[config.mk]
export PLATFORM = asap7
export DESIGN_NAME = uart_receiver_param
export DESIGN_NICKNAME = d
export VERILOG_FILES = /design/src/rtl/uart_pkg.sv /design/src/rtl/uart_sync.sv /design/src/rtl/uart_receiver_param.sv
export SDC_FILE = /design/constraint.sdc
export NUM_CORES = 1
export LEC_CHECK = 0
export BUFFER_PORTS_ARGS = -buffer_cell BUFx2_ASAP7_75t_R
export CAP_MARGIN = 25
export CORE_MARGIN = 2.5
export CORE_UTILIZATION = 50
export CORNER = TC
export CTS_BUF_LIST = BUFx8_ASAP7_75t_R BUFx16f_ASAP7_75t_R
export DETAILED_ROUTE_END_ITERATION = 7
export PLACE_DENSITY_LB_ADDON = 0.1
export REMOVE_ABC_BUFFERS = 1
export SLEW_MARGIN = 20
export SYNTH_ARGS = -nofsm -noshare
export SYNTH_HDL_FRONTEND = slang
export SYNTH_SLANG_ARGS = --single-unit
[constraint.sdc]
# times in ps, capacitances in fF
create_clock -name clk -period 230 [get_ports clk]
set_input_delay 11.5 -clock clk [delete_from_list [all_inputs] [get_ports clk]]
set_output_delay 11.5 -clock clk [all_outputs]
set_load 5 [all_outputs]
[src/rtl/uart_pkg.sv]
// Shared definitions for the parameterised UART receiver: parity modes and FSM states.
package uart_pkg;

    localparam int PARITY_NONE = 0;
    localparam int PARITY_ODD  = 1;
    localparam int PARITY_EVEN = 2;

    typedef enum logic [2:0] {
        IDLE,
        START,
        DATA,
        PAR,
        STOP
    } rx_state_e;

endpackage

[src/rtl/uart_sync.sv]
// Two-flop synchroniser for the asynchronous serial line plus falling-edge detect
// on the synchronised value. All flops reset to the idle-high line level.
module uart_sync (
    input  logic clk_i,
    input  logic rst_i,
    input  logic line_i,
    output logic rx_o,
    output logic fall_o
);

    logic meta_q;
    logic rxS_q;
    logic rxPrev_q;

    always_ff @(posedge clk_i) begin
        if (rst_i) begin
            meta_q   <= 1'b1;
            rxS_q    <= 1'b1;
            rxPrev_q <= 1'b1;
        end else begin
            meta_q   <= line_i;
            rxS_q    <= meta_q;
            rxPrev_q <= rxS_q;
        end
    end

    assign rx_o   = rxS_q;
    assign fall_o = rxPrev_q & ~rxS_q;

endmodule

[src/rtl/uart_receiver_param.sv]
// Parameterised UART receiver: mid-bit sampling, optional parity, 1-2 stop bits,
// and a held output word with valid/ready handshake and overrun reporting.
module uart_receiver_param
    import uart_pkg::*;
#(
    parameter int CYCLES_PER_SYMBOL = 1085,
    parameter int DATA_BITS         = 8,
    parameter int PARITY            = 0,
    parameter int STOP_BITS         = 1
) (
    input  logic                 clk,
    input  logic                 rst,
    input  logic                 signal_in,
    input  logic                 data_ready,
    output logic [DATA_BITS-1:0] data_out,
    output logic                 data_valid,
    output logic                 parity_err,
    output logic                 frame_err,
    output logic                 overrun
);

    localparam int CW = $clog2(CYCLES_PER_SYMBOL);
    localparam int BW = $clog2(DATA_BITS);
    localparam logic [CW-1:0] CNT_LAST = CW'(CYCLES_PER_SYMBOL - 1);
    localparam logic [CW-1:0] CNT_MID  = CW'((CYCLES_PER_SYMBOL - 1) / 2);
    localparam logic [BW-1:0] BIT_LAST = BW'(DATA_BITS - 1);
    localparam logic          PAR_ODD  = (PARITY == PARITY_ODD);
    localparam logic          STOP_LAST = 1'(STOP_BITS - 1);

    logic                 rxS;
    logic                 rxFall;
    rx_state_e            state_q;
    logic [CW-1:0]        cnt_q;
    logic [BW-1:0]        bitIdx_q;
    logic                 stopIdx_q;
    logic [DATA_BITS-1:0] shift_q;
    logic                 parErr_q;
    logic                 stopErr_q;
    logic [DATA_BITS-1:0] dataOut_q;
    logic                 dataValid_q;
    logic                 parityErr_q;
    logic                 frameErr_q;
    logic                 overrun_q;

    logic sample;
    logic parErr_d;
    logic frameErr_d;

    uart_sync uSync (
        .clk_i  (clk),
        .rst_i  (rst),
        .line_i (signal_in),
        .rx_o   (rxS),
        .fall_o (rxFall)
    );

    assign sample     = (cnt_q == CNT_MID);
    assign parErr_d   = ((^shift_q) ^ rxS) != PAR_ODD;
    assign frameErr_d = stopErr_q | ~rxS;

    // Bits arrive LSB first, so shifting in from the top leaves the first bit at bit 0.
    always_ff @(posedge clk) begin
        if (rst) begin
            state_q     <= IDLE;
            cnt_q       <= '0;
            bitIdx_q    <= '0;
            stopIdx_q   <= 1'b0;
            shift_q     <= '0;
            parErr_q    <= 1'b0;
            stopErr_q   <= 1'b0;
            dataOut_q   <= '0;
            dataValid_q <= 1'b0;
            parityErr_q <= 1'b0;
            frameErr_q  <= 1'b0;
            overrun_q   <= 1'b0;
        end else begin
            overrun_q <= 1'b0;
            if (dataValid_q && data_ready) begin
                dataValid_q <= 1'b0;
            end
            if (state_q == IDLE) begin
                cnt_q <= '0;
                if (rxFall) begin
                    state_q <= START;
                end
            end else begin
                cnt_q <= (cnt_q == CNT_LAST) ? '0 : cnt_q + 1'b1;
                if (sample) begin
                    case (state_q)
                        START: begin
                            if (rxS) begin
                                state_q <= IDLE;
                            end else begin
                                state_q  <= DATA;
                                bitIdx_q <= '0;
                            end
                        end
                        DATA: begin
                            shift_q <= {rxS, shift_q[DATA_BITS-1:1]};
                            if (bitIdx_q == BIT_LAST) begin
                                state_q   <= (PARITY != PARITY_NONE) ? PAR : STOP;
                                stopIdx_q <= 1'b0;
                                stopErr_q <= 1'b0;
                                parErr_q  <= 1'b0;
                            end else begin
                                bitIdx_q <= bitIdx_q + 1'b1;
                            end
                        end
                        PAR: begin
                            parErr_q <= parErr_d;
                            state_q  <= STOP;
                        end
                        STOP: begin
                            if (stopIdx_q == STOP_LAST) begin
                                // Leave mid-stop-bit so a back-to-back start edge is not missed.
                                state_q <= IDLE;
                                if (!dataValid_q || data_ready) begin
                                    dataOut_q   <= shift_q;
                                    parityErr_q <= parErr_q;
                                    frameErr_q  <= frameErr_d;
                                    dataValid_q <= 1'b1;
                                end else begin
                                    overrun_q <= 1'b1;
                                end
                            end else begin
                                stopIdx_q <= 1'b1;
                                stopErr_q <= frameErr_d;
                            end
                        end
                        default: state_q <= IDLE;
                    endcase
                end
            end
        end
    end

    assign data_out   = dataOut_q;
    assign data_valid = dataValid_q;
    assign parity_err = parityErr_q;
    assign frame_err  = frameErr_q;
    assign overrun    = overrun_q;

endmodule

==> impl_metrics.yaml, run 1 <==
outcome:
  status: "complete, but fails checks"
  violations: "negative setup slack"
place:
  dp_slack_ps: -28.1
  dpl-instance-area_um2: 34.2
  place_congestion: 0.561
  portBuffers: 15
  hpwl_um: 379
clock_network:
  cts_buffers: 5
  cts_tree: "done"
  ctsLongestPathBuffers: 2
  htreeDepth: 2
  clkTransAtPathRegs_ps: 17
  cts-root-buf: "BUFx8"
  clock-sinks: 42
  clk_latency_ps: 49
floorplanning:
  start_util_pct: 52.5
  die_x_um: 12.6
  die_area_um2: 159
  core_area_um2: 55.1
  num_io_pins: 16
  die_y_um: 12.6
  rows: 27
cells_and_area:
  syn_to_final_growth_pct: 29.1
  antennaDiodeCount: 0
  finalNetCount: 291
  final_area_um2: 37.4
  fill_cells: 294
  drive_above_1_share_pct: 44.8
timing:
  fin_crit_sh_pct: 109
  final.setup.worst_slack_ps: -20.8
  setup_viol: 29
  finClkSkew_ps: 3.01
  setup_tns_ps: -423
  finalHoldViolations: 0
  rsz0062_at_grt: "true"
  max_slew_margin_pct: 82.0
  tightest_slew_ps: 57.5
  slew_violations: 0
  fmax_mhz: 3990
  period_minus_slack_ps: 251
power:
  power_density_mw_per_mm2: 11100
  finalPower_mw: 0.415
  peakVddDrop_v: 0.00483
  p_leak_nw: 42.4
routing:
  first_pass_iters: 3
  m4WireLength_um: 43
  final_antenna_net_count: 0
  drc: 0
  drt_wl_total_um: 541
  routed-wl-m3_um: 264
  highest_layer: "M5"
  wire_per_inst_um: 1.58
  wl_m2_um: 220
  drt_iter0_drc: 67
  vias_per_cell: 6.13
  num_vias: 2096
yosys:
  synth_seq_cells: 42
  synth-main-ff-cell: "DFFHQNx1"
  synthArstFlopShare_pct: 0
  netlist_area_um2: 28.9
  post_synth.cell_area_avg_um2: 0.129
  synth_top_cell_by_area: "DFFHQNx1"
  ys.warnings.count: 1
  synth_area_leaders: "DFFHQNx1 (42%), NAND2x1 (8.8%), OA211x2 (7.3%)"
  ys_types: 32
  synthCells: 224
  synth_top_area_share_pct: 42.3
  synth_seq_area_share_pct: 42.3
worst_setup_path:
  end_kind: "register"
  required_ps: 275
  worstPathArrival_ps: 295
  critPathLaunchType: "register"
  critPathKind: "reg -> reg"
  crit_path_max_fanout: 8
global_routing:
  grt_pass1_wl_um: 874
  grt_max_degree: 31
  grt_usage_pct: 4.09
  grt-ovfl-total: 0
  grt_pass1_vias: 1974
hold_path:
  hold_path.class: "in -> reg"
flow_run:
  drv_cap: 0
==> worst max-delay path, cell delays in order, from the launching register on <==
cell and delay [ps]:
DFFHQNx1 57, INVx1 13, AND4x2 41, BUFx3 21, AND4x2 40, BUFx6f 25
NAND2x1 10, OA211x2 36
==> synth_stat cells, types with 5 or more instances <==
| library cell | instances |
|---|---|
| DFFHQNx1 | 42 |
| INVx1 | 37 |
| NAND2x1 | 29 |
| OA211x2 | 18 |
| AND3x1 | 17 |
| OR3x1 | 11 |
| XNOR2x2 | 8 |
| AND4x1 | 6 |
| BUFx2 | 6 |
| OR2x2 | 6 |
| OA21x2 | 5 |
| OR4x1 | 5 |
==> layout by cell type (no fill, tap or decap), drive strengths merged <==
master  count
AND2        4
AND3       17
AND4        6
AND5        2
AO21        2
AO221       1
AO32        2
AOI21       2
AOI211      2
BUF        73
DFFHQN     42
INV        40
NAND2      29
NAND3       2
NOR2        4
NOR3        1
OA21        5
OA211      18
OA221       1
OAI21       2
OR2         6
OR3        11
OR4         5
OR5         1
XNOR2       9
XOR2        1
==> logic make-up (layout without fill, tap and decap cells) <==
logic type / count (synthesis) / in the layout / share of synthesized area (%)
xor gates and xnor gates: 10 / 10 / 5.59
DFF: 42 / 42 / 42.3
buffers and inverters: 49 / 113 / 9.12
and+or+nand+nor: 88 / 88 / 28.4
AOI/OAI and AO/OA: 35 / 35 / 14.6
==> power breakdown <==
part           total, mW  leakage (nW)  switching, mW  internal (mW)
sequential         0.218          9.19       0.000881          0.217
combinational     0.0141          31.4        0.00733        0.00678
clock              0.182          1.81         0.0763          0.106
total              0.415          42.4         0.0845          0.330
==> sequential cells by signal (all words and copies together), names as in the netlist <==
register	count
bitIdx_q	3
cnt_q	11
data_out	8
data_valid	1
frame_err	1
overrun	1
parErr_q	1
parity_err	1
shift_q	8
state_q	3
stopErr_q	1
uSync.meta_q	1
uSync.rxPrev_q	1
uSync.rx_o	1
==> worst paths after layout <==
check / startpoint / endpoint / slack, ps / cells after the start
worst min register to register: uSync.meta_q$_SDFF_PP1_ / uSync.rx_o$_SDFF_PP1_ / 47 / 1
worst max-delay path: cnt_q[4]$_SDFF_PP0_ / shift_q[5]$_SDFFE_PP0P_ / -21 / 7
worst min-delay path: rst / state_q[0]$_SDFFE_PP0P_ / 2 / 3
worst max register to register: cnt_q[4]$_SDFF_PP0_ / shift_q[5]$_SDFFE_PP0P_ / -21 / 7
==> layout make-up <==
type,count,area [µm²],share of cell area (%)
inverter,38,1.71,4.56
clock inverter,2,0.117,0.312
timing repair buffer,67,6.04,16.2
sequential,42,12.2,32.8
multi-input combinational,133,14.5,38.8
tap,54,1.57,4.21
clock buffer,6,1.20,3.20
==> layer usage <==
| layer | vias to the layer above | global-route usage (%) |
|---|---|---|
| M1 | 872 | - |
| M2 | 1123 | 8.69 |
| M3 | 87 | 8.16 |
| M4 | 14 | 1.74 |
| M5 | 0 | 1.23 |
| M6 | 0 | 0 |
| M7 | - | 0 |
==> timing repair <==
item	CTS	global route
endpoints found under the setup margin	35	30
setup buffers	3	2
gates resized for setup	13	8
endpoints found under the hold margin	5	0
hold buffers	4	0
pin swaps	10	11
cloned	3	1
==> per-stage QoR <==
step	utilization [%]	std cells	hold slack (ps)
3_3_place_gp	62.1	321	38.1
4_1_cts	66.8	339	1.62
6_report	67.8	342	2.12
5_1_grt	67.8	342	2.33
3_5_place_dp	62.1	321	38.1
2_1_floorplan	-	213	8.67
No activity file was read; power rests on OpenSTA's default activity.
==> run 2: changes to the inputs <==
--- a/config.mk
+++ b/config.mk
@@ -5,6 +5,7 @@
 export SDC_FILE = /design/constraint.sdc
 export NUM_CORES = 1
 export LEC_CHECK = 0
+export ABC_AREA = 1
 export BUFFER_PORTS_ARGS = -buffer_cell BUFx2_ASAP7_75t_R
 export CAP_MARGIN = 25
 export CORE_MARGIN = 2.5
==> run 2 against run 1 <==
Against the previous run: the run still ends with negative setup slack unresolved; worst hold slack better by 5.1 ps; sequential share of layout area down 2.4 points; clock power up 21%; via count up 3.9%; sequential power about the same; worst setup slack better by 20 ps; synthesized area up 9.7%; combinational power up 18%; synthesized cell count up 9.8%; die area up 5.8%; largest cell class unchanged; cell area up 8.0%.
==> impl_metrics.yaml, run 2 <==
hold_path:
  hold_path.class: "in -> reg"
timing:
  tightest_slew_ps: 74.4
  fmax_mhz: 4340
  max_slew_margin_pct: 76.8
  fin_crit_sh_pct: 100
  finClkSkew_ps: 2.88
  rsz0062_at_grt: "true"
  slew_violations: 0
  setup_tns_ps: -0.443
  finalHoldViolations: 0
  setup_viol: 1
  final.setup.worst_slack_ps: -0.443
  period_minus_slack_ps: 230
cells_and_area:
  largest_reg_flops: 11
  post-route-util_pct: 67.7
  syn_to_final_growth_pct: 27.0
  multi_input_area_um2: 17.1
  regMostFlops: "cnt_q"
  antennaDiodeCount: 0
  fill_cells: 327
  drive_above_1_share_pct: 37.5
  layout_common_cells: "BUFx3 (48), DFFHQNx1 (42), INVx1 (31)"
  layout.area.seq_um2: 12.2
  finalNetCount: 315
  layout_commonest_cell: "BUFx3"
clock_network:
  cts-root-buf: "BUFx8"
  clk_latency_ps: 49
  cts_buffers: 5
  cts_tree: "done"
  clkTransAtPathRegs_ps: 18
  ctsLongestPathBuffers: 2
  htreeDepth: 2
  clock-sinks: 42
routing:
  first_pass_iters: 3
  drc: 0
  num_vias: 2178
  drt_wl_total_um: 554
  drt_iter0_drc: 35
  wire_per_inst_um: 1.51
  vias_per_cell: 5.92
  final_antenna_net_count: 0
yosys:
  synthArstFlopShare_pct: 0
  synth_most_common_cell: "DFFHQNx1"
  synth_seq_area_share_pct: 38.6
  ys_types: 29
  synth_top_area_share_pct: 38.6
  ys.warnings.count: 1
  netlist_area_um2: 31.8
  synthCells: 246
  synth_seq_cells: 42
  synth_area_leaders: "DFFHQNx1 (39%), AOI21x1 (9.9%), AO21x1 (7.4%)"
  synth-main-ff-cell: "DFFHQNx1"
  yosys-top-cells-count: "DFFHQNx1 (42), INVx1 (32), AO21x1 (27), AOI21x1 (27), NOR2x1 (27)"
  synth_top_cell_by_area: "DFFHQNx1"
  post_synth.cell_area_avg_um2: 0.129
power:
  power.share.switching_pct: 21.1
  finalPower_mw: 0.456
  p_leak_nw: 42.4
  pwr-share-clk_pct: 48.5
  combPwrFrac_pct: 3.7
  seq_power_share_pct: 47.8
  p_sw_mw: 0.0959
  peakVddDrop_v: 0.00384
  power.internal_mw: 0.360
  power_density_mw_per_mm2: 11300
outcome:
  status: "complete, but fails checks"
  violations: "negative setup slack"
place:
  hpwl_um: 416
  place_congestion: 0.533
  portBuffers: 15
floorplanning:
  die_area_um2: 168
  core_area_um2: 59.6
  num_io_pins: 16
  die_x_um: 13.0
  die_y_um: 13.0
  rows: 28
  start_util_pct: 53.3
global_routing:
  grt_pass1_wl_um: 931
  grt_pass1_vias: 2088
  grt-ovfl-total: 0
  grt_max_degree: 20
  grt_usage_pct: 4.21
worst_setup_path:
  r2r-end: "data_out[4]$_SDFFE_PP0P_"
  worstPathArrival_ps: 266
  startpoint: "cnt_q[1]$_SDFF_PP0_"
  endpoint: "data_out[4]$_SDFFE_PP0P_"
  critPathLaunchType: "register"
  reg2reg_setup_slack_ps: -0.4
  r2r-start: "cnt_q[1]$_SDFF_PP0_"
  crit_path_max_fanout: 6
  required_ps: 266
  end_kind: "register"
  critPathKind: "reg -> reg"
  reg2regPathDepth: 8
flow_run:
  drv_cap: 0
run 2: changes by cell type in the layout (fill, tap and decap cells not counted), moves of 10 or more:
cell / before / now
AO21x1: 2 / 26
OR3x1: 11 / 1
OA211x2: 18 / 1
AND3x1: 15 / 5
NAND2x1: 28 / 11
NOR2x1: 3 / 25
AOI21x1: 2 / 27
run 2: worst min path at each step:
| stage | start | endpoint | cells past startpoint |
|---|---|---|---|
| 6_report | rst | state_q[2]$_SDFFE_PP0P_ | 3 |
| 5_1_grt | rst | state_q[2]$_SDFFE_PP0P_ | 3 |
| 4_1_cts | rst | state_q[2]$_SDFFE_PP0P_ | 3 |
| 3_5_place_dp | signal_in | uSync.meta_q$_SDFF_PP1_ | 2 |
| 3_3_place_gp | signal_in | uSync.meta_q$_SDFF_PP1_ | 2 |
| 2_1_floorplan | rst | bitIdx_q[0]$_SDFFE_PP0P_ | 1 |
run 2: per-stage QoR:
| step | hold WS, ps | cells | cell area, µm² | setup WS (ps) |
|---|---|---|---|---|
| final | 7.22 | 368 | 40.3 | -0.443 |
| after global routing | 6.76 | 368 | 40.3 | -10.6 |
| after CTS | 6.69 | 366 | 39.9 | -3.20 |
| after detailed placement | 38.2 | 354 | 37.8 | -4.30 |
| after global placement | 38.1 | 354 | 37.8 | -3.14 |
| after floorplan | 6.21 | 237 | 31.0 | -28.4 |
run 2: per-layer routing:
| metal | vias up | wire length (µm) | global-route usage, % |
|---|---|---|---|
| M7 | - | 0 | 0 |
| M1 | 931 | - | - |
| M2 | 1156 | 229 | 9.01 |
| M4 | 15 | 40 | 1.64 |
| M5 | 0 | 10 | 1.07 |
| M3 | 76 | 273 | 8.63 |
| M6 | 0 | 0 | 0 |
run 2: cell type report:
type                    count  share of cell area (%)
multi-input cells         157                    42.5
clock buffers               7                    3.76
repair buffers             67                    14.0
flip-flops and latches     42                    30.4
well taps                  56                    4.05
inverters                  38                    4.52
clock inverters             1                   0.795
run 2: cell families (layout without fill, tap and decap cells):
kind of cell | Yosys count | in the layout | synth area share [%]
flip-flops | 42 | 42 | 38.6
AND/OR/NAND/NOR | 83 | 83 | 27.1
buffers and inverters | 47 | 113 | 8.13
XOR/XNOR | 12 | 12 | 6.06
AO/OA/AOI/OAI | 62 | 62 | 20.2
run 2: power by group through the flow:
stage / clock network [mW] / logic, mW / registers, mW
floorplan: 0 / 0.00853 / 0.226
global route: 0.228 / 0.0175 / 0.217
finish: 0.221 / 0.0167 / 0.218
global placement: 0 / 0.0154 / 0.226
detailed placement: 0 / 0.0155 / 0.226
CTS: 0.223 / 0.0164 / 0.218
run 2: worst max-delay path: stages, from the launching register on:
cell      delay [ps]
DFFHQNx1          62
INVx3             13
NAND2x2           15
NOR2x1            21
NAND3x2           23
NOR2x1            18
BUFx3             26
AO21x1            26
AOI21x1           12
run 2: repair_timing:
action,CTS,global route
hold endpoints to repair,6,0
setup buffers,1,2
hold buffers,3,0
pin swaps,8,4
setup endpoints to repair,13,33
gates resized for setup,1,6
==> run 3: changes to the inputs <==
--- a/config.mk
+++ b/config.mk
@@ -14,6 +14,7 @@
 export CTS_BUF_LIST = BUFx8_ASAP7_75t_R BUFx16f_ASAP7_75t_R
 export DETAILED_ROUTE_END_ITERATION = 7
 export PLACE_DENSITY_LB_ADDON = 0.1
+export RECOVER_POWER = 50
 export REMOVE_ABC_BUFFERS = 1
 export SLEW_MARGIN = 20
 export SYNTH_ARGS = -nofsm -noshare
==> constraint.sdc (replaced) <==
# times in ps, capacitances in fF
create_clock -name clk -period 230 [get_ports clk]
set_input_delay 34.5 -clock clk [delete_from_list [all_inputs] [get_ports clk]]
set_output_delay 34.5 -clock clk [all_outputs]
set_load 5 [all_outputs]
==> run 3 against run 2 <==
Against the previous run: the run still ends with negative setup slack unresolved; clock-buffer cell count shrank 2; worst setup slack lost 2.2 ps; largest cell class unchanged; final cell count shrank 1.4%; clock power shrank 33%; combinational power is essentially flat; worst hold slack gained 0.90 ps; first-iteration DRC count grew 80%; register-to-register slack lost 2 ps; cell area shrank 1.4%; non-clock buffer count shrank 5; total power shrank 16%; routed wire length grew 0.36%.
==> impl_metrics.yaml, run 3 (same netlist as run 2, synthesis figures left out) <==
outcome:
  status: "complete, but fails checks"
  violations: "negative setup slack"
routing:
  wire_per_inst_um: 1.53
  num_vias: 2108
  final_antenna_net_count: 0
  vias_per_cell: 5.81
  drt_wl_total_um: 556
  drt_iter0_drc: 63
  first_pass_iters: 2
  drc: 0
worst_setup_path:
  reg2reg_setup_slack_ps: -3
  critPathMaxStageDelay_ps: 61
  required_ps: 265
  worstPathCellList: "INVx3, NAND2x2, NOR2x1, NAND3x2, NOR2x2, AO21x1, AOI21x1"
  worstPathArrival_ps: 268
  critPathLaunchType: "register"
  end_kind: "register"
  crit_path_max_fanout: 6
  crit_slowest_cell: "DFFHQNx1"
  critPathKind: "reg -> reg"
global_routing:
  grt_pass1_wl_um: 917
  grt-ovfl-total: 0
  grt_max_degree: 13
  grt_pass1_vias: 2037
  grt_usage_pct: 4.19
timing:
  finClkSkew_ps: 2.50
  final.setup.worst_slack_ps: -2.65
  slew_violations: 0
  fmax_mhz: 4300
  max_slew_margin_pct: 76.3
  finalHoldViolations: 0
  tightest_slew_ps: 75.8
  setup_viol: 7
  rsz0062_at_grt: "true"
  setup_tns_ps: -8.05
  fin_crit_sh_pct: 101
  period_minus_slack_ps: 233
place:
  portBuffers: 15
  place_congestion: 0.527
  hpwl_um: 423
cells_and_area:
  syn_to_final_growth_pct: 25.3
  fill_cells: 346
  post-route-util_pct: 66.7
  layout_common_cells: "DFFHQNx1 (42), BUFx3 (42), INVx1 (31)"
  largest_reg_flops: 11
  finalNetCount: 311
  antennaDiodeCount: 0
  drive_above_1_share_pct: 38.1
  regMostFlops: "cnt_q"
hold_path:
  hold_path.class: "in -> reg"
clock_network:
  ctsLongestPathBuffers: 2
  cts-root-buf: "BUFx8"
  cts_buffers: 5
  cts_tree: "done"
  htreeDepth: 2
  clk_latency_ps: 48
  clkTransAtPathRegs_ps: 17
  clock-sinks: 42
floorplanning:
  num_io_pins: 16
  rows: 28
  die_x_um: 13.0
  start_util_pct: 53.3
  die_area_um2: 168
  core_area_um2: 59.6
  die_y_um: 13.0
power:
  finalPower_mw: 0.383
  p_leak_nw: 41.5
  power_density_mw_per_mm2: 9640
  peakVddDrop_v: 0.00293
flow_run:
  drv_cap: 0
==> run 3: cell count changes in the layout (fill, tap and decap cells not counted), sizes merged <==
cell	before	now
INV	38	40
BUF	74	67
NOR2	27	28
CKINVDC	1	0
==> run 3: worst max-delay path, delay by kind of cell, from the launching register on <==
family | cells | cell delay (ps)
AND/OR/NAND/NOR | 4 | 99
buffers and inverters | 1 | 13
AO/OA/AOI/OAI | 2 | 43
flip-flops | 1 | 61
==> run 3: power breakdown <==
group          internal, mW  total (mW)  switching, mW
sequential            0.218       0.218       0.000765
clock                0.0764       0.149         0.0721
combinational       0.00595      0.0165         0.0105
total                 0.300       0.383         0.0834
==> run 3: worst paths after layout <==
check / start / to / depth (start not counted)
worst max-delay path: cnt_q[1]$_SDFF_PP0_ / data_out[5]$_SDFFE_PP0P_ / 7
worst min register to register: uSync.meta_q$_SDFF_PP1_ / uSync.rx_o$_SDFF_PP1_ / 1
worst max register to register: cnt_q[1]$_SDFF_PP0_ / data_out[5]$_SDFFE_PP0P_ / 7
worst min-delay path: signal_in / uSync.meta_q$_SDFF_PP1_ / 2
==> run 3: what timing repair did <==
action | CTS | global route
resized for setup | 3 | 15
setup buffers | 1 | 2
cloned | 0 | 1
pin swaps | 5 | 14
hold buffers | 0 | 0
setup endpoints to repair | 12 | 33
==> run 3: layout make-up <==
cell class | count | area, µm² | share of cell area, %
flip-flops and latches | 42 | 12.2 | 30.8
clock inverters | 2 | 0.117 | 0.293
multi-input cells | 158 | 17.7 | 44.4
repair buffers | 62 | 5.42 | 13.6
clock buffers | 5 | 0.875 | 2.20
well taps | 56 | 1.63 | 4.11
inverters | 38 | 1.82 | 4.58
==> run 3: per-layer routing <==
layer	up-vias	GRT usage [%]	routed length (µm)
M1	923	-	-
M2	1119	9.58	241
M3	54	8.09	269
M4	12	1.43	33
M5	0	1.21	12
M6	0	0	0
M7	-	0	0
==> run 3: stage by stage <==
step / hold WS, ps / cells / setup WS [ps] / area [µm²]
after floorplan: 29.2 / 237 / -28.4 / 31.0
after global placement: 48.5 / 352 / -10.9 / 37.6
after detailed placement: 49.7 / 352 / -15.7 / 37.6
after CTS: 7.50 / 360 / -1.52 / 38.8
after global routing: 6.52 / 363 / -10.7 / 39.8
final: 8.13 / 363 / -2.65 / 39.8
